**src/rtl/jtl_sched_pkg.sv**
```systemverilog
// Shared types and constants for the JTL pulse scheduler.
// Tracker entries carry requester id and launch timestamp.
package jtl_sched_pkg;

  localparam int ERR_LATE = 1;
  localparam int ERR_SPUR = 0;

  localparam int ID_W = 4;
  localparam int TS_W = 16;

  function automatic int ts_width(int delay, int tol);
    return $clog2(delay + tol + 2) + 1;
  endfunction

  typedef struct packed {
    logic [ID_W-1:0] id;
    logic [TS_W-1:0] ts;
  } trk_entry_t;

endpackage

```
**src/rtl/jtl_track_fifo.sv**
```systemverilog
// Circular FIFO of in-flight pulse entries.
// Push and pop may coincide, including when full.
module jtl_track_fifo
  import jtl_sched_pkg::*;
#(
  parameter int DEPTH = 4
) (
  input  logic                       clk,
  input  logic                       rst,
  input  logic                       push,
  input  trk_entry_t                 push_data,
  input  logic                       pop,
  output trk_entry_t                 head,
  output logic                       full,
  output logic                       empty,
  output logic [$clog2(DEPTH+1)-1:0] count
);

  localparam int PW = (DEPTH > 1) ? $clog2(DEPTH) : 1;
  localparam int CW = $clog2(DEPTH + 1);

  trk_entry_t      mem [DEPTH];
  logic [PW-1:0]   wr_ptr;
  logic [PW-1:0]   rd_ptr;
  logic            do_push;
  logic            do_pop;

  assign full    = (count == CW'(DEPTH));
  assign empty   = (count == '0);
  assign head    = mem[rd_ptr];
  assign do_push = push && (!full || pop);
  assign do_pop  = pop && !empty;

  function automatic logic [PW-1:0] inc(logic [PW-1:0] p);
    return (p == PW'(DEPTH - 1)) ? '0 : p + 1'b1;
  endfunction

  always_ff @(posedge clk) begin
    if (do_push) mem[wr_ptr] <= push_data;
  end

  always_ff @(posedge clk) begin
    if (rst) begin
      wr_ptr <= '0;
      rd_ptr <= '0;
      count  <= '0;
    end else begin
      if (do_push) wr_ptr <= inc(wr_ptr);
      if (do_pop)  rd_ptr <= inc(rd_ptr);
      unique case ({do_push, do_pop})
        2'b10:   count <= count + 1'b1;
        2'b01:   count <= count - 1'b1;
        default: count <= count;
      endcase
    end
  end

endmodule

```
**src/rtl/jtl_pulse_sched.sv**
```systemverilog
// Round-robin launcher for a shared JTL line with
// arrival matching, timeout and spacing control.
module jtl_pulse_sched
  import jtl_sched_pkg::*;
#(
  parameter int N_REQ   = 4,
  parameter int MIN_GAP = 3,
  parameter int DELAY   = 8,
  parameter int TOL     = 1,
  parameter int DEPTH   = 4
) (
  input  logic                                   clk,
  input  logic                                   rst,
  input  logic                                   enable,
  input  logic [N_REQ-1:0]                       req,
  output logic [N_REQ-1:0]                       grant,
  output logic                                   jtl_in,
  input  logic                                   jtl_out,
  output logic                                   done_valid,
  output logic [(N_REQ>1?$clog2(N_REQ):1)-1:0]   done_id,
  output logic                                   err_late,
  output logic                                   err_spurious,
  output logic [1:0]                             err_sticky,
  input  logic                                   err_clr,
  output logic                                   busy,
  output logic [$clog2(DEPTH+1)-1:0]             inflight
);

  localparam int IW    = (N_REQ > 1) ? $clog2(N_REQ) : 1;
  localparam int AGE_W = ts_width(DELAY, TOL);
  localparam int QW    = $clog2(DELAY + TOL + 2);
  localparam int GW    = (MIN_GAP > 1) ? $clog2(MIN_GAP) : 1;
  localparam int LO    = DELAY - TOL;
  localparam int HI    = DELAY + TOL;
  localparam int TMO   = DELAY + TOL + 1;

  logic [TS_W-1:0]  now;
  logic [QW-1:0]    quiet;
  logic [GW-1:0]    gap;
  logic [IW-1:0]    ptr;
  logic [IW-1:0]    win;
  logic             found;
  logic             elig;
  logic             jtl_out_q;
  logic             arrival;
  logic [AGE_W-1:0] age;
  logic             in_win;
  logic             too_old;
  logic             done_n;
  logic             late_n;
  logic             spur_n;
  logic [1:0]       err_set;
  logic             full;
  logic             empty;
  trk_entry_t       head;
  trk_entry_t       push_e;
  logic             unused_id;

  always_comb begin
    win   = '0;
    found = 1'b0;
    for (int i = 0; i < N_REQ; i++) begin
      if (!found && req[(int'(ptr) + i) % N_REQ]) begin
        found = 1'b1;
        win   = IW'((int'(ptr) + i) % N_REQ);
      end
    end
  end

  // Full is the count before any pop in this cycle.
  assign elig = enable && (quiet == '0) && (gap == '0)
              && !full && found;

  always_comb begin
    push_e    = '0;
    push_e.id = ID_W'(win);
    push_e.ts = now + 1'b1;
  end

  assign arrival = (jtl_out != jtl_out_q) && (quiet == '0);
  assign age     = AGE_W'(now - head.ts);
  assign in_win  = !empty && (age >= AGE_W'(LO))
                 && (age <= AGE_W'(HI));
  assign too_old = !empty && (age >= AGE_W'(TMO));

  // An arrival on an overdue head is classified as late.
  always_comb begin
    done_n = 1'b0;
    late_n = 1'b0;
    spur_n = 1'b0;
    unique case (1'b1)
      too_old:                       late_n = 1'b1;
      arrival && in_win:             done_n = 1'b1;
      arrival && !in_win && !too_old: spur_n = 1'b1;
      default: ;
    endcase
  end

  always_comb begin
    err_set           = '0;
    err_set[ERR_LATE] = late_n;
    err_set[ERR_SPUR] = spur_n;
  end

  assign busy      = (quiet != '0) || (inflight != '0);
  assign unused_id = ^head.id;

  jtl_track_fifo #(
    .DEPTH(DEPTH)
  ) u_fifo (
    .clk       (clk),
    .rst       (rst),
    .push      (elig),
    .push_data (push_e),
    .pop       (done_n || late_n),
    .head      (head),
    .full      (full),
    .empty     (empty),
    .count     (inflight)
  );

  always_ff @(posedge clk) begin
    if (rst) begin
      now          <= '0;
      quiet        <= QW'(TMO);
      gap          <= '0;
      ptr          <= '0;
      jtl_in       <= 1'b0;
      jtl_out_q    <= 1'b0;
      grant        <= '0;
      done_valid   <= 1'b0;
      done_id      <= '0;
      err_late     <= 1'b0;
      err_spurious <= 1'b0;
      err_sticky   <= '0;
    end else begin
      now       <= now + 1'b1;
      jtl_out_q <= jtl_out;
      if (quiet != '0) quiet <= quiet - 1'b1;
      grant <= elig ? (N_REQ'(1) << win) : '0;
      if (elig) begin
        jtl_in <= ~jtl_in;
        ptr    <= IW'((int'(win) + 1) % N_REQ);
        gap    <= GW'(MIN_GAP - 1);
      end else if (gap != '0) begin
        gap <= gap - 1'b1;
      end
      done_valid   <= done_n;
      if (done_n) done_id <= IW'(head.id);
      err_late     <= late_n;
      err_spurious <= spur_n;
      err_sticky   <= (err_clr ? 2'b00 : err_sticky) | err_set;
    end
  end

endmodule

```
**config.mk**
```make
export PLATFORM = asap7
export DESIGN_NAME = jtl_pulse_sched
export DESIGN_NICKNAME = d
export VERILOG_FILES = /design/src/rtl/jtl_sched_pkg.sv /design/src/rtl/jtl_track_fifo.sv /design/src/rtl/jtl_pulse_sched.sv
export SDC_FILE = /design/constraint.sdc
export NUM_CORES = 1
export LEC_CHECK = 0
export ABC_AREA = 1
export BUFFER_PORTS_ARGS = -buffer_cell BUFx2_ASAP7_75t_R
export CORE_ASPECT_RATIO = 0.75
export CORE_UTILIZATION = 38
export CORNER = BC
export DETAILED_ROUTE_END_ITERATION = 8
export GPL_TIMING_DRIVEN = 0
export REMOVE_ABC_BUFFERS = 1
export SLEW_MARGIN = 10
export SYNTH_ARGS = -nofsm -noshare
export SYNTH_HDL_FRONTEND = slang
export SYNTH_SLANG_ARGS = --single-unit
```
**constraint.sdc**
```tcl
# times in ps, capacitances in fF
create_clock -name clk -period 300 [get_ports clk]
set_input_delay 30 -clock clk [delete_from_list [all_inputs] [get_ports clk]]
set_output_delay 30 -clock clk [all_outputs]
set_load 5 [all_outputs]
```
== Word-level counts from Yosys, hierarchy flattened ==
Memory sizes are Yosys's and may differ from the RTL's. A register that Yosys moved wholly into a read port is not among the register bits.
Index checks and enable logic that the tools add are counted.

* Output and inout port bits: 16
* RAM bits: 72
* Register bits after elaboration: 44
* Memories kept: 1

{| class="wikitable"
|+ Memories
! memory !! depth !! bits a word !! rd ports !! clocked after memory_dff !! wr ports !! line !! text
|-
| u_fifo.mem || 4 || 18 || 1 || 1 || 1 || jtl_track_fifo.sv:22 || <nowiki>trk_entry_t mem [DEPTH];</nowiki>
|}

* Shift-type cells: 1
* Reduce and logical (&&, ||, !) cells: 39
* $add $sub $neg: 12
* Magnitude comparators: 7
* Muxes and demuxes: 32
* Equal/unequal tests: 6
* Bitwise logic cells: 6

{| class="wikitable"
|+ Operator list
! operator !! number
|-
| 2-bit 2-to-1 mux || 11
|-
| 16-bit by 1-bit adder with 16-bit output, second input constant || 1
|-
| 1-bit logical AND || 16
|-
| 1-bit 2-to-1 mux || 16
|-
| 3-bit by 4-bit < comparator with 1-bit output, second input constant || 3
|-
| 2-bit OR reduction || 5
|-
| 2-bit by 1-bit adder with 2-bit output, second input constant || 4
|-
| 1-bit binary-select mux with 2-bit select || 4
|-
| 1-bit zero test || 7
|-
| 2-bit equality test, second input constant || 3
|-
| 3-bit one-hot mux with 2 select lines || 1
|-
| 2-bit nonzero test || 3
|-
| 5-bit by 3-bit >= comparator with 1-bit output, second input constant || 1
|-
| 5-bit by 4-bit >= comparator with 1-bit output, second input constant || 1
|-
| 5-bit by 4-bit less-or-equal comparator with 1-bit output, second input constant || 1
|-
| 5-bit subtractor || 1
|-
| 2-bit adder, second input constant || 2
|-
| 4-bit zero test || 1
|-
| 4-bit nonzero test || 1
|-
| 1-bit by 2-bit << shifter with 4-bit output, first input constant || 1
|-
| 4-bit by 1-bit subtractor with 4-bit output, second input constant || 1
|-
| 3-bit by 1-bit adder with 3-bit output, second input constant || 1
|-
| 1-bit AND, first input constant || 3
|-
| 3-bit equality test, second input constant || 1
|-
| 11 further kinds || 14
|}

== Depth between registers and ports, before layout ==
Gate-level depths: netlist (run 1).

* Depth after elaboration: 18
* Depth in mapped cells: 18

== By module ==
Synthesis (run 1) repeated with hierarchy kept, for this count alone.

* Cells, all modules: 811
* Area total of the unflattened synthesis: 102.075 µm²

{| class="wikitable"
|+ By module, submodules not included
! module !! cells an instance !! sequential area each (µm²) !! times used !! area an instance (µm²)
|-
| jtl_track_fifo || 528 || 25.952 || 1 || 67.957
|-
| jtl_pulse_sched || 283 || 10.789 || 1 || 34.117
|}

== Worst setup path before layout (run 1) ==
Ideal clock, no wire load.

* Kind: flip-flop to flip-flop
* Start: register with a tool-made name
* End: register u_fifo.count[0]
* Buffers on the path: 2
* Data arrival time: 312.3 ps
* Data required time: 284.6 ps
* Clock period less this slack: 327.7 ps
* Setup time: 15.4 ps
* Stages on the path, launching flop included: 15
* Slack: -27.7 ps
* Cell sequence: DFFHQNx1 BUFx12f BUFx12f OAI21x1 NOR2x1 OAI21x1 FAx1 INVx1 AOI21x1 AOI21x1 OAI21x1 OAI21x1 XOR2x1 XOR2x1 NOR2x2

{| class="wikitable"
|+ RTL lines
! what !! line !! text
|-
| to (signal assigned) || jtl_track_fifo.sv:51 || <nowiki>2'b10: count <= count + 1'b1;</nowiki>
|-
| to (signal assigned) || jtl_track_fifo.sv:52 || <nowiki>2'b01: count <= count - 1'b1;</nowiki>
|-
| to (signal assigned) || jtl_track_fifo.sv:53 || <nowiki>default: count <= count;</nowiki>
|-
| to (decl) || jtl_track_fifo.sv:16 || <nowiki>output logic [$clog2(DEPTH+1)-1:0] count</nowiki>
|}

==> results of run 1 <==
-- per-layer routing --
layer | wire (µm) | track usage (%) | part of all wire [%] | up-vias
M1 | - | - | - | 1459
M6 | 0 | 0 | 0 | 0
M5 | 22 | 1.53 | 2.5 | 0
M4 | 57 | 2.07 | 6.4 | 27
M7 | 0 | 0 | 0 | -
M3 | 407 | 11.3 | 46 | 120
M2 | 400 | 15.0 | 45 | 1831
-- area by class of cell --
cell class | count | area (µm²) | share of cell area, %
Multi-Input combinational cell | 285 | 29.1 | 47.9
Sequential cell | 63 | 18.4 | 30.3
Timing Repair Buffer | 57 | 4.94 | 8.12
Inverter | 69 | 3.28 | 5.39
Clock buffer | 14 | 2.49 | 4.10
Tap cell | 74 | 2.16 | 3.55
Clock inverter | 2 | 0.423 | 0.695
-- cells by family (layout without fill, tap and decap cells) --
| group | count (synthesis) | after routing | share of synthesized area [%] |
|---|---|---|---|
| and+or+nand+nor | 159 | 159 | 28.7 |
| AOI/OAI and AO/OA | 113 | 113 | 22.5 |
| buffers and inverters | 85 | 142 | 9.42 |
| DFF | 63 | 63 | 35.3 |
| xor gates and xnor gates | 12 | 12 | 3.76 |
| adders and majority gates | 1 | 1 | 0.392 |
-- flip-flops by register name (all words and copies together) (netlist names), named ones only --
signal,cells
ptr,2
jtl_in,1
done_id,2
u_fifo.mem,28
err_late,1
now,5
err_sticky,2
jtl_out_q,1
err_spurious,1
done_valid,1
quiet,4
u_fifo.rd_ptr,2
u_fifo.wr_ptr,2
u_fifo.count,3
gap,2
grant,4
-- per-stage QoR --
stage	cell area (µm²)	hold WS, ps	worst slack (ps)
finish	60.9	7.80	-19.5
detailed placement	54.2	41.9	-136
CTS	59.5	0.0108	-16.3
global route	60.9	5.96	-30.9
global placement	54.2	41.5	-136
floorplan	50.3	25.5	-98.5
-- worst max-delay path, cell delays in order (launching register included) --
cell                  delay (ps)
DFFHQNx3_ASAP7_75t_R          53
BUFx6f_ASAP7_75t_R            18
BUFx6f_ASAP7_75t_R            13
NAND2x2_ASAP7_75t_R            5
AOI21x1_ASAP7_75t_R           11
OAI21x1_ASAP7_75t_R           15
FAx1_ASAP7_75t_R              36
AOI21x1_ASAP7_75t_R           22
OAI21x1_ASAP7_75t_R           18
XNOR2x2_ASAP7_75t_R           33
NAND3x2_ASAP7_75t_R           14
OAI21x1_ASAP7_75t_R           18
XOR2x1_ASAP7_75t_R            26
XOR2x1_ASAP7_75t_R            23
NOR2x2_ASAP7_75t_R             8
-- repair_timing --
item,4_1_cts,5_1_grt
setup endpoints to repair,14,10
pin swaps,9,12
setup buffers,18,12
hold buffers,2,1
endpoints found under the hold margin,3,1
gates resized for setup,17,6
-- worst paths after layout --
check / start / to / slack (ps) / cells after the start
max: flop / u_fifo.count[0] / -20 / 14
min: jtl_out / jtl_out_q / 8 / 3
max reg2reg: flop / u_fifo.count[0] / -20 / 14
min reg2reg: gap[0] / gap[0] / 43 / 1
-- where the power goes --
group / internal (mW) / switching, mW / total (mW)
Combinational: 0.380 / 0.507 / 0.886
Clock: 0.233 / 0.132 / 0.365
Sequential: 0.390 / 0.0394 / 0.430
Total: 1.00 / 0.678 / 1.68
-- cell usage in the layout, fill, tap and decap left out, drive strengths merged --
| master | n |
|---|---|
| NOR2 | 76 |
| BUF | 71 |
| INV | 70 |
| DFFHQN | 63 |
| AO21 | 52 |
| OAI21 | 34 |
| NAND2 | 34 |
| AOI21 | 23 |
| AND2 | 20 |
| AND3 | 17 |
| XOR2 | 7 |
| XNOR2 | 5 |
| OR3 | 4 |
| OA21 | 3 |
| NAND3 | 3 |
| OR2 | 2 |
| AND5 | 1 |
| NOR3 | 1 |
| AOI211 | 1 |
| AND4 | 1 |
| FA | 1 |
| CKINVDC | 1 |
==> load_flow_metrics.sql, run 1 <==
INSERT INTO impl_metrics (metric_group, metric, value, unit) VALUES
('synthesis', 'synth_most_common_cell', 'NOR2x1_ASAP7_75t_R', ''),
('run_status', 'failing_checks', 'setup timing', ''),
('setup_path', 'path_class', 'flop to flop', ''),
('routing', 'initialDrtViolationCount', '46', ''),
('finish', 'synthToLayoutAreaGrowth', '17.0', '%'),
('clocking', 'clk_path_buf_depth', '2', ''),
('floorplanning', 'floorplan.initialDensity', '38.7', '%'),
('synthesis', 'synth.largest_area_cell', 'DFFHQNx1_ASAP7_75t_R', ''),
('grt', 'grt_pass1_wl', '1.49', 'mm'),
('synthesis', 'synth.top_cell.area_share', '35.3', '%'),
('synthesis', 'synth-seq-cells', '63', ''),
('finish', 'final_net_count', '495', ''),
('synthesis', 'synth-main-ff-cell', 'DFFHQNx1_ASAP7_75t_R', ''),
('floorplanning', 'core.rowCount', '37', ''),
('synthesis', 'ys_warn_count', '1', ''),
('finish', 'fillCellCount', '703', ''),
('timing', 'drv_slew', '0', ''),
('timing', 'max_freq', '3.13', 'GHz'),
('clocking', 'cts_sinks', '63', ''),
('finish', 'fin_util', '45.3', '%'),
('pwr', 'max-vdd-ir-drop', '7.87', 'mV'),
('setup_path', 'worst-endpoint-arrival', '361', 'ps'),
('synthesis', 'postSynthAreaPerCell', '0.120', 'µm²'),
('synthesis', 'synthesis.area', '52.0', 'µm²'),
('timing', 'period_needed', '320', 'ps'),
('pwr', 'p_total', '1.68', 'mW'),
('timing', 'finalWorstSetupSlack', '-19.5', 'ps'),
('grt', 'grtUsageTotal', '6.11', '%'),
('clocking', 'worstSkewPairLatency', '48', 'ps'),
('synthesis', 'synth_top_cells_by_count', 'NOR2x1_ASAP7_75t_R, DFFHQNx1_ASAP7_75t_R, INVx1_ASAP7_75t_R', ''),
('pwr', 'leakage', '39.7', 'nW'),
('worst_hold_path', 'hp-class', 'primary input to flop', ''),
('clocking', 'tritoncts_clock_tree', 'built', ''),
('floorplanning', 'die-area', '188', 'µm²'),
('timing', 'min_period_over_period', '107', '%'),
('clocking', 'clk_pin_slew_worst_paths', '17', 'ps'),
('timing', 'rsz0062_at_grt', 'yes', ''),
('routing', 'drtAntennaViolNets', '0', ''),
('run_status', 'run_status', 'finished with violations', ''),
('timing', 'setup_viol', '9', ''),
('pwr', 'power-per-cell-area', '27600', 'nW/µm²'),
('setup_path', 'worst-path-max-fanout', '4', ''),
('placed_design', 'hpwl', '625', 'µm'),
('routing', 'remaining_drc_errors', '0', ''),
('routing', 'wl', '888', 'µm'),
('clocking', 'htree_levels', '3', ''),
('setup_path', 'timing.critical_path.to_type', 'flop', ''),
('grt', 'grt_pass1_vias', '3292', ''),
('synthesis', 'synthesis.instances', '433', ''),
('grt', 'grt_overflow_total', '0', ''),
('timing', 'worst_clock_skew', '4.40', 'ps'),
('clocking', 'clock-root-buffer', 'BUFx4_ASAP7_75t_R', ''),
('synthesis', 'ys_top_cells_by_area', 'DFFHQNx1_ASAP7_75t_R, NOR2x1_ASAP7_75t_R, AO21x1_ASAP7_75t_R, OAI21x1_ASAP7_75t_R, INVx1_ASAP7_75t_R', ''),
('timing', 'fin_tns_setup', '-91.5', 'ps'),
('floorplanning', 'dieHeight', '12.1', 'µm'),
('finish', 'non_filler_instance_count_after_layout', '564', ''),
('floorplanning', 'core_area', '134', 'µm²'),
('timing', 'final_hold_viol_count', '0', ''),
('timing', 'tightestPinTransition', '136', 'ps'),
('routing', 'detailedRoute.firstPassIterationCount', '2', ''),
('setup_path', 'start_kind', 'flop', ''),
('finish', 'final_layout_size_suffix_gt1_share', '28.2', '%'),
('timing', 'max-slew-margin-rel', '57.5', '%'),
('floorplanning', 'floorplan.die.width', '15.5', 'µm'),
('synthesis', 'synth_async_sr_flop_share', '0', '%'),
('floorplanning', 'ioPinCount', '25', ''),
('setup_path', 'worstPathRequired', '341', 'ps'),
('finish', 'n_antenna_cell', '0', ''),
('synthesis', 'yosysSeqAreaShare', '35.3', '%'),
('clocking', 'numCtsBuffers', '9', ''),
('flow_run', 'timing.max_cap.violations', '0', ''),
('routing', 'vias', '3437', ''),
('placed_design', 'gp_routability_congestion', '0.533', ''),
('routing', 'via_per_inst', '6.09', ''),
('placed_design', 'numPortBuffers', '24', ''),
('grt', 'grt_start_max_net_pins', '23', ''),
('routing', 'wire_per_inst', '1.57', 'µm'),
('placed_design', 'dp.cells', '515', ''),
('synthesis', 'synth_cell_types', '32', '');
No activity file was read; power rests on OpenSTA's default activity.
==> run 2, diff against run 1 <==
Settings changed: CORE_UTILIZATION 38 to 55, MAX_ROUTING_LAYER set to M5, PLACE_DENSITY set to 0.78.
==> run 2 against run 1 <==
The run still ends with setup timing unresolved. Flip-flop and latch count is the same. Critical path type unchanged. Highest routed layer unchanged. Clock power down 23%. Final area fell by 3.7%. Final cell count down 3.7%. Sequential share of layout area grew 1.2 points. Wire length down 2.8%. Largest cell class unchanged. Global-route usage increased by 4.4 points. Die area down 27%. Combinational power decreased by 4.7%. Clock skew fell by 1.4 ps. Utilization is 19 points higher. First-iteration DRC count fell by 22%.
==> load_flow_metrics.sql, run 2 (synthesis gave the netlist of run 1 again) <==
INSERT INTO impl_metrics (metric_group, metric, value, unit) VALUES
('clocking', 'tritoncts_clock_tree', 'built', ''),
('setup_path', 'critical_path.max_stage_delay', '52', 'ps'),
('timing', 'rsz0062_at_grt', 'yes', ''),
('clocking', 'htree_levels', '3', ''),
('finish', 'largest_register', 'u_fifo.mem', ''),
('floorplanning', 'die-area', '138', 'µm²'),
('clocking', 'clk_path_buf_depth', '2', ''),
('timing', 'worst_clock_skew', '2.97', 'ps'),
('setup_path', 'critical_path.slowest_cell', 'DFFHQNx3_ASAP7_75t_R', ''),
('timing', 'min_period_over_period', '108', '%'),
('pwr', 'max-vdd-ir-drop', '12.8', 'mV'),
('grt', 'grt_pass1_vias', '3258', ''),
('timing', 'drv_slew', '0', ''),
('timing', 'hold_slack', '0.297', 'ps'),
('routing', 'wire_per_inst', '1.59', 'µm'),
('finish', 'final_layout_size_suffix_gt1_share', '25.9', '%'),
('worst_hold_path', 'worstHoldEndpoint', 'u_fifo.count[0]', ''),
('grt', 'grt_overflow_total', '0', ''),
('grt', 'grtUsageTotal', '10.5', '%'),
('finish', 'flip_flop_count_of_the_largest_register_all_copies_and_words_added', '28', ''),
('timing', 'fin_tns_setup', '-137', 'ps'),
('clocking', 'numCtsBuffers', '9', ''),
('routing', 'wl', '863', 'µm'),
('floorplanning', 'dieHeight', '10.4', 'µm'),
('timing', 'setup_viol', '9', ''),
('placed_design', 'dp.cells', '501', ''),
('grt', 'grt_start_max_net_pins', '23', ''),
('clocking', 'clk_pin_slew_worst_paths', '17', 'ps'),
('routing', 'routed.top_layer', 'M5', ''),
('worst_hold_path', 'worst_hold_startpoint', 'rst', ''),
('routing', 'routed-wl-m3', '421', 'µm'),
('grt', 'grt_pass1_wl', '1.42', 'mm'),
('finish', 'synthToLayoutAreaGrowth', '12.6', '%'),
('timing', 'period_needed', '324', 'ps'),
('routing', 'route.m4.wl', '63', 'µm'),
('finish', 'largestRegisters', 'u_fifo.mem (28), now (5)', ''),
('routing', 'drtAntennaViolNets', '0', ''),
('timing', 'max_freq', '3.08', 'GHz'),
('floorplanning', 'ioPinCount', '25', ''),
('routing', 'wl_m2', '356', 'µm'),
('pwr', 'power.net_switching', '0.668', 'mW'),
('setup_path', 'worst-path-max-fanout', '6', ''),
('finish', 'non_filler_instance_count_after_layout', '543', ''),
('pwr', 'leakage', '37.9', 'nW'),
('placed_design', 'numPortBuffers', '24', ''),
('pwr', 'seq_power_share', '27.6', '%'),
('timing', 'max-slew-margin-rel', '58.6', '%'),
('pwr', 'power.switching_fraction', '43.0', '%'),
('timing', 'tightestPinTransition', '133', 'ps'),
('routing', 'initialDrtViolationCount', '36', ''),
('setup_path', 'timing.critical_path.cells', 'BUFx6f, NAND2x2, INVx1, NOR2x1, OAI21x1, FAx1, AOI21x1, OAI21x1, XNOR2x2, NAND3x2, OAI21x1, XOR2x1, XOR2x1, NOR2x2', ''),
('setup_path', 'setup.reg_to_reg.worst_slack', '-24', 'ps'),
('clocking', 'cts_sinks', '63', ''),
('finish', 'n_antenna_cell', '0', ''),
('pwr', 'power.share.combinational', '54.3', '%'),
('routing', 'via_per_inst', '6.34', ''),
('setup_path', 'r2r_cells', '14', ''),
('pwr', 'internal_power', '0.887', 'mW'),
('clocking', 'worstSkewPairLatency', '47', 'ps'),
('floorplanning', 'core_area', '90.5', 'µm²'),
('routing', 'detailedRoute.firstPassIterationCount', '3', ''),
('placed_design', 'place_worst_setup_slack', '-136', 'ps'),
('floorplanning', 'floorplan.die.width', '13.2', 'µm'),
('placed_design', 'cell_area_placed', '53.8', 'µm²'),
('pwr', 'clkPwrFrac', '18.1', '%'),
('setup_path', 'worst-endpoint-arrival', '365', 'ps'),
('timing', 'final_hold_viol_count', '0', ''),
('finish', 'fin_util', '64.7', '%'),
('setup_path', 'critPathMostFrequentCell', 'OAI21x1_ASAP7_75t_R', ''),
('timing', 'finalWorstSetupSlack', '-24.5', 'ps'),
('setup_path', 'cpLargestDelayFamily', 'XOR/XNOR gates', ''),
('placed_design', 'gp_routability_congestion', '0.564', ''),
('routing', 'vias', '3440', ''),
('finish', 'layout.cells.most_common', 'NOR2x1_ASAP7_75t_R', ''),
('run_status', 'run_status', 'finished with violations', ''),
('flow_run', 'timing.max_cap.violations', '0', ''),
('floorplanning', 'floorplan.initialDensity', '57.4', '%'),
('routing', 'remaining_drc_errors', '0', ''),
('placed_design', 'hpwl', '603', 'µm'),
('pwr', 'power-per-cell-area', '26500', 'nW/µm²'),
('run_status', 'failing_checks', 'setup timing', ''),
('pwr', 'p_total', '1.55', 'mW'),
('worst_hold_path', 'hp-class', 'primary input to flop', ''),
('setup_path', 'critPathBufInv', '2', ''),
('setup_path', 'worstPathRequired', '340', 'ps'),
('finish', 'stdcell_area', '58.6', 'µm²'),
('clocking', 'clock-root-buffer', 'BUFx4_ASAP7_75t_R', ''),
('setup_path', 'timing.critical_path.to_type', 'flop', ''),
('finish', 'layout.cells.most_common_list', 'NOR2x1_ASAP7_75t_R, INVx1_ASAP7_75t_R, DFFHQNx1_ASAP7_75t_R, AO21x1_ASAP7_75t_R, OAI21x1_ASAP7_75t_R', ''),
('worst_hold_path', 'hold_path_depth', '2', ''),
('floorplanning', 'core.rowCount', '30', ''),
('finish', 'final_net_count', '488', ''),
('setup_path', 'worst_flop_to_flop_path_endpoint', 'u_fifo.count[0]', ''),
('setup_path', 'path_class', 'flop to flop', ''),
('setup_path', 'start_kind', 'flop', '');
[run 2: timing repair]
action,4_1_cts,5_1_grt
endpoints found under the setup margin,14,10
endpoints found under the hold margin,2,0
setup buffers,20,4
pin swaps,10,4
hold buffers,2,0
cloned,0,0
resized for setup,10,3
[run 2: per-layer routing]
layer | track usage, % | vias up
M7 | - | -
M6 | - | 0
M5 | 2.08 | 0
M4 | 3.23 | 30
M3 | 15.9 | 125
M2 | 18.1 | 1840
M1 | - | 1445
[run 2: how the worst max path moves through the flow]
stage | startpoint | endpoint | slack (ps) | depth (start not counted)
after floorplan | flop | u_fifo.count[0] | -99 | 13
after global placement | flop | u_fifo.count[0] | -133 | 13
after detailed placement | flop | u_fifo.count[0] | -136 | 13
after CTS | flop | u_fifo.count[2] | -22 | 15
after global routing | flop | u_fifo.count[2] | -37 | 15
final | flop | u_fifo.count[0] | -24 | 14
[run 2: final cells by class]
type / count / area, µm²
fill: 482 / 32.0
multi-input combinational: 285 / 29.0
sequential: 63 / 18.4
timing repair buffer: 50 / 4.17
inverter: 69 / 3.19
tap: 60 / 1.75
clock buffer: 11 / 1.59
clock inverter: 5 / 0.437
[run 2: power by group through the flow]
| stage | Sequential, mW | Combinational [mW] | Clock, mW |
|---|---|---|---|
| floorplan | 0.457 | 0.659 | 0 |
| global placement | 0.463 | 0.716 | 0 |
| detailed placement | 0.464 | 0.723 | 0 |
| CTS | 0.428 | 0.832 | 0.284 |
| global route | 0.431 | 0.882 | 0.295 |
| finish | 0.428 | 0.844 | 0.282 |
==> run 3, diff against run 2 <==
Settings changed: CORE_UTILIZATION 55 to 50, PLACE_DENSITY 0.78 to 0.72, REMOVE_ABC_BUFFERS 1 to not set.
==> run 3 against run 2 <==
The flow still finishes with violations (setup timing). Critical path type unchanged. Non-clock buffer count increased by 16. Wire length increased by 9.4%. Total power increased by 4.2%. Clock skew about the same. Clock-buffer cell count unchanged. Flip-flop and latch count unchanged. Final cell count increased by 3.7%. Maximum frequency increased by 1.5%. First-iteration DRC count increased by 2.8%. Hold slack improved by 1.3 ps. Critical endpoint unchanged. Clock power decreased by 8.2%.
==> load_flow_metrics.sql, run 3 (synthesis gave the netlist of run 1 again) <==
INSERT INTO impl_metrics (metric_group, metric, value, unit) VALUES
('setup_path', 'setup.reg_to_reg.worst_slack', '-20', 'ps'),
('finish', 'n_antenna_cell', '0', ''),
('run_status', 'failing_checks', 'setup timing', ''),
('timing', 'rsz0062_at_grt', 'yes', ''),
('flow_run', 'timing.max_cap.violations', '0', ''),
('routing', 'wire_per_inst', '1.68', 'µm'),
('timing', 'period_needed', '320', 'ps'),
('finish', 'largest_register', 'u_fifo.mem', ''),
('routing', 'wl', '944', 'µm'),
('grt', 'grt_pass1_wl', '1.55', 'mm'),
('setup_path', 'timing.critical_path.to_type', 'flop', ''),
('finish', 'synthToLayoutAreaGrowth', '16.5', '%'),
('clocking', 'tritoncts_clock_tree', 'built', ''),
('worst_hold_path', 'hold_path_depth', '2', ''),
('placed_design', 'place_worst_setup_slack', '-52.4', 'ps'),
('timing', 'min_period_over_period', '107', '%'),
('floorplanning', 'core_area', '101', 'µm²'),
('finish', 'flip_flop_count_of_the_largest_register_all_copies_and_words_added', '28', ''),
('worst_hold_path', 'hp-class', 'primary input to flop', ''),
('grt', 'grt_pass1_vias', '3336', ''),
('timing', 'max_freq', '3.13', 'GHz'),
('finish', 'layout.cells.most_common', 'NOR2x1_ASAP7_75t_R', ''),
('routing', 'route.m4.wl', '75', 'µm'),
('placed_design', 'hpwl', '686', 'µm'),
('placed_design', 'gp_routability_congestion', '0.579', ''),
('clocking', 'clk_pin_slew_worst_paths', '18', 'ps'),
('routing', 'initialDrtViolationCount', '37', ''),
('grt', 'grt_start_max_net_pins', '13', ''),
('finish', 'final_layout_size_suffix_gt1_share', '28.3', '%'),
('floorplanning', 'ioPinCount', '25', ''),
('floorplanning', 'floorplan.die.width', '13.8', 'µm'),
('finish', 'stdcell_area', '60.6', 'µm²'),
('clocking', 'numCtsBuffers', '9', ''),
('finish', 'layout.cells.most_common_list', 'NOR2x1_ASAP7_75t_R, DFFHQNx1_ASAP7_75t_R, INVx1_ASAP7_75t_R, AO21x1_ASAP7_75t_R, OAI21x1_ASAP7_75t_R', ''),
('routing', 'wl_m2', '405', 'µm'),
('setup_path', 'start_kind', 'flop', ''),
('pwr', 'max-vdd-ir-drop', '6.51', 'mV'),
('clocking', 'clk_path_buf_depth', '2', ''),
('floorplanning', 'core.rowCount', '32', ''),
('floorplanning', 'dieHeight', '10.8', 'µm'),
('pwr', 'power.net_switching', '0.694', 'mW'),
('clocking', 'cts_sinks', '63', ''),
('pwr', 'power.switching_fraction', '42.9', '%'),
('routing', 'detailedRoute.firstPassIterationCount', '2', ''),
('clocking', 'clock-root-buffer', 'BUFx4_ASAP7_75t_R', ''),
('worst_hold_path', 'worst_hold_startpoint', 'rst', ''),
('setup_path', 'worst-endpoint-arrival', '359', 'ps'),
('timing', 'drv_slew', '0', ''),
('timing', 'worst_clock_skew', '2.97', 'ps'),
('timing', 'max-slew-margin-rel', '83.8', '%'),
('clocking', 'worstSkewPairLatency', '47', 'ps'),
('placed_design', 'numPortBuffers', '23', ''),
('routing', 'remaining_drc_errors', '0', ''),
('routing', 'routed-wl-m3', '445', 'µm'),
('setup_path', 'worstPathRequired', '340', 'ps'),
('floorplanning', 'floorplan.initialDensity', '51.4', '%'),
('grt', 'grtUsageTotal', '10.6', '%'),
('setup_path', 'path_class', 'flop to flop', ''),
('pwr', 'internal_power', '0.925', 'mW'),
('worst_hold_path', 'worstHoldEndpoint', 'u_fifo.count[0]', ''),
('finish', 'largestRegisters', 'u_fifo.mem (28), now (5)', ''),
('pwr', 'power.share.combinational', '57.9', '%'),
('routing', 'via_per_inst', '6.40', ''),
('pwr', 'clkPwrFrac', '16.0', '%'),
('timing', 'setup_viol', '10', ''),
('placed_design', 'cell_area_placed', '55.5', 'µm²'),
('pwr', 'leakage', '39.9', 'nW'),
('routing', 'vias', '3602', ''),
('run_status', 'run_status', 'finished with violations', ''),
('finish', 'final_net_count', '504', ''),
('timing', 'tightestPinTransition', '52.0', 'ps'),
('setup_path', 'worst_flop_to_flop_path_endpoint', 'u_fifo.count[0]', ''),
('timing', 'final_hold_viol_count', '0', ''),
('synthesis', 'net_count_after_synthesis', '443', ''),
('floorplanning', 'die-area', '149', 'µm²'),
('setup_path', 'worst-path-max-fanout', '10', ''),
('clocking', 'htree_levels', '3', ''),
('routing', 'drtAntennaViolNets', '0', ''),
('timing', 'finalWorstSetupSlack', '-19.8', 'ps'),
('setup_path', 'r2r_cells', '16', ''),
('grt', 'grt_overflow_total', '0', ''),
('pwr', 'power-per-cell-area', '26700', 'nW/µm²'),
('pwr', 'seq_power_share', '26.1', '%');
[run 3: power by group through the flow]
stage / Clock, mW / Combinational [mW] / Sequential, mW
2_1_floorplan: 0 / 0.707 / 0.433
3_3_place_gp: 0 / 0.768 / 0.436
3_5_place_dp: 0 / 0.777 / 0.436
4_1_cts: 0.261 / 0.911 / 0.423
5_1_grt: 0.272 / 0.972 / 0.425
6_report: 0.259 / 0.937 / 0.423
[run 3: worst max-delay path by stage]
stage	startpoint	endpoint	slack (ps)	depth (start not counted)
5_1_grt	flop	u_fifo.count[1]	-33	20
2_1_floorplan	flop	u_fifo.count[0]	-26	15
6_report	flop	u_fifo.count[0]	-20	16
3_3_place_gp	flop	u_fifo.count[0]	-49	13
4_1_cts	flop	u_fifo.count[0]	-15	15
3_5_place_dp	flop	u_fifo.count[0]	-52	13
[run 3: layout make-up]
class / instances / area [µm²]
buffer: 16 / 1.84
clock buffer: 11 / 1.39
sequential: 63 / 18.4
inverter: 69 / 3.22
multi-input combinational: 285 / 29.0
timing repair buffer: 50 / 4.20
clock inverter: 5 / 0.656
fill: 530 / 40.7
tap: 64 / 1.87
[run 3: critical path, stage by stage, from the launching register on]
cell                  delay, ps
DFFHQNx1_ASAP7_75t_R         39
BUFx12_ASAP7_75t_R           22
BUFx6f_ASAP7_75t_R           17
NAND2x2_ASAP7_75t_R          13
AOI21x1_ASAP7_75t_R          12
NOR2x1_ASAP7_75t_R           13
FAx1_ASAP7_75t_R             26
AOI21x1_ASAP7_75t_R          23
BUFx3_ASAP7_75t_R            17
INVx1_ASAP7_75t_R             6
AOI21x1_ASAP7_75t_R          10
AOI21x1_ASAP7_75t_R          11
OAI21x1_ASAP7_75t_R          17
OAI21x1_ASAP7_75t_R          22
XOR2x1_ASAP7_75t_R           26
XOR2x1_ASAP7_75t_R           24
NOR2x2_ASAP7_75t_R            8
[run 3: layer usage]
| layer | vias up | global-route usage [%] | share of wire, % |
|---|---|---|---|
| M6 | 0 | - | 0 |
| M1 | 1476 | - | - |
| M2 | 1937 | 20.1 | 43 |
| M3 | 163 | 15.3 | 47 |
| M4 | 26 | 2.41 | 7.9 |
| M7 | - | - | 0 |
| M5 | 0 | 1.79 | 1.9 |
[run 3: timing repair]
item	in CTS	in global routing
hold buffers	1	0
resized for setup	12	2
pin swaps	22	11
gates cloned	0	0
endpoints found under the setup margin	11	11
setup buffers	23	3
hold endpoints to repair	1	0
[run 3: per-stage QoR]
step	std cells	hold slack (ps)	utilization [%]	setup TNS, ps	total power [mW]
finish	563	1.60	59.8	-130	1.62
global route	563	1.47	59.8	-252	1.67
CTS	560	0.251	59.5	-55.8	1.60
detailed placement	520	42.5	54.8	-386	1.21
global placement	520	41.5	54.8	-360	1.20
floorplan	433	32.2	-	-117	1.14
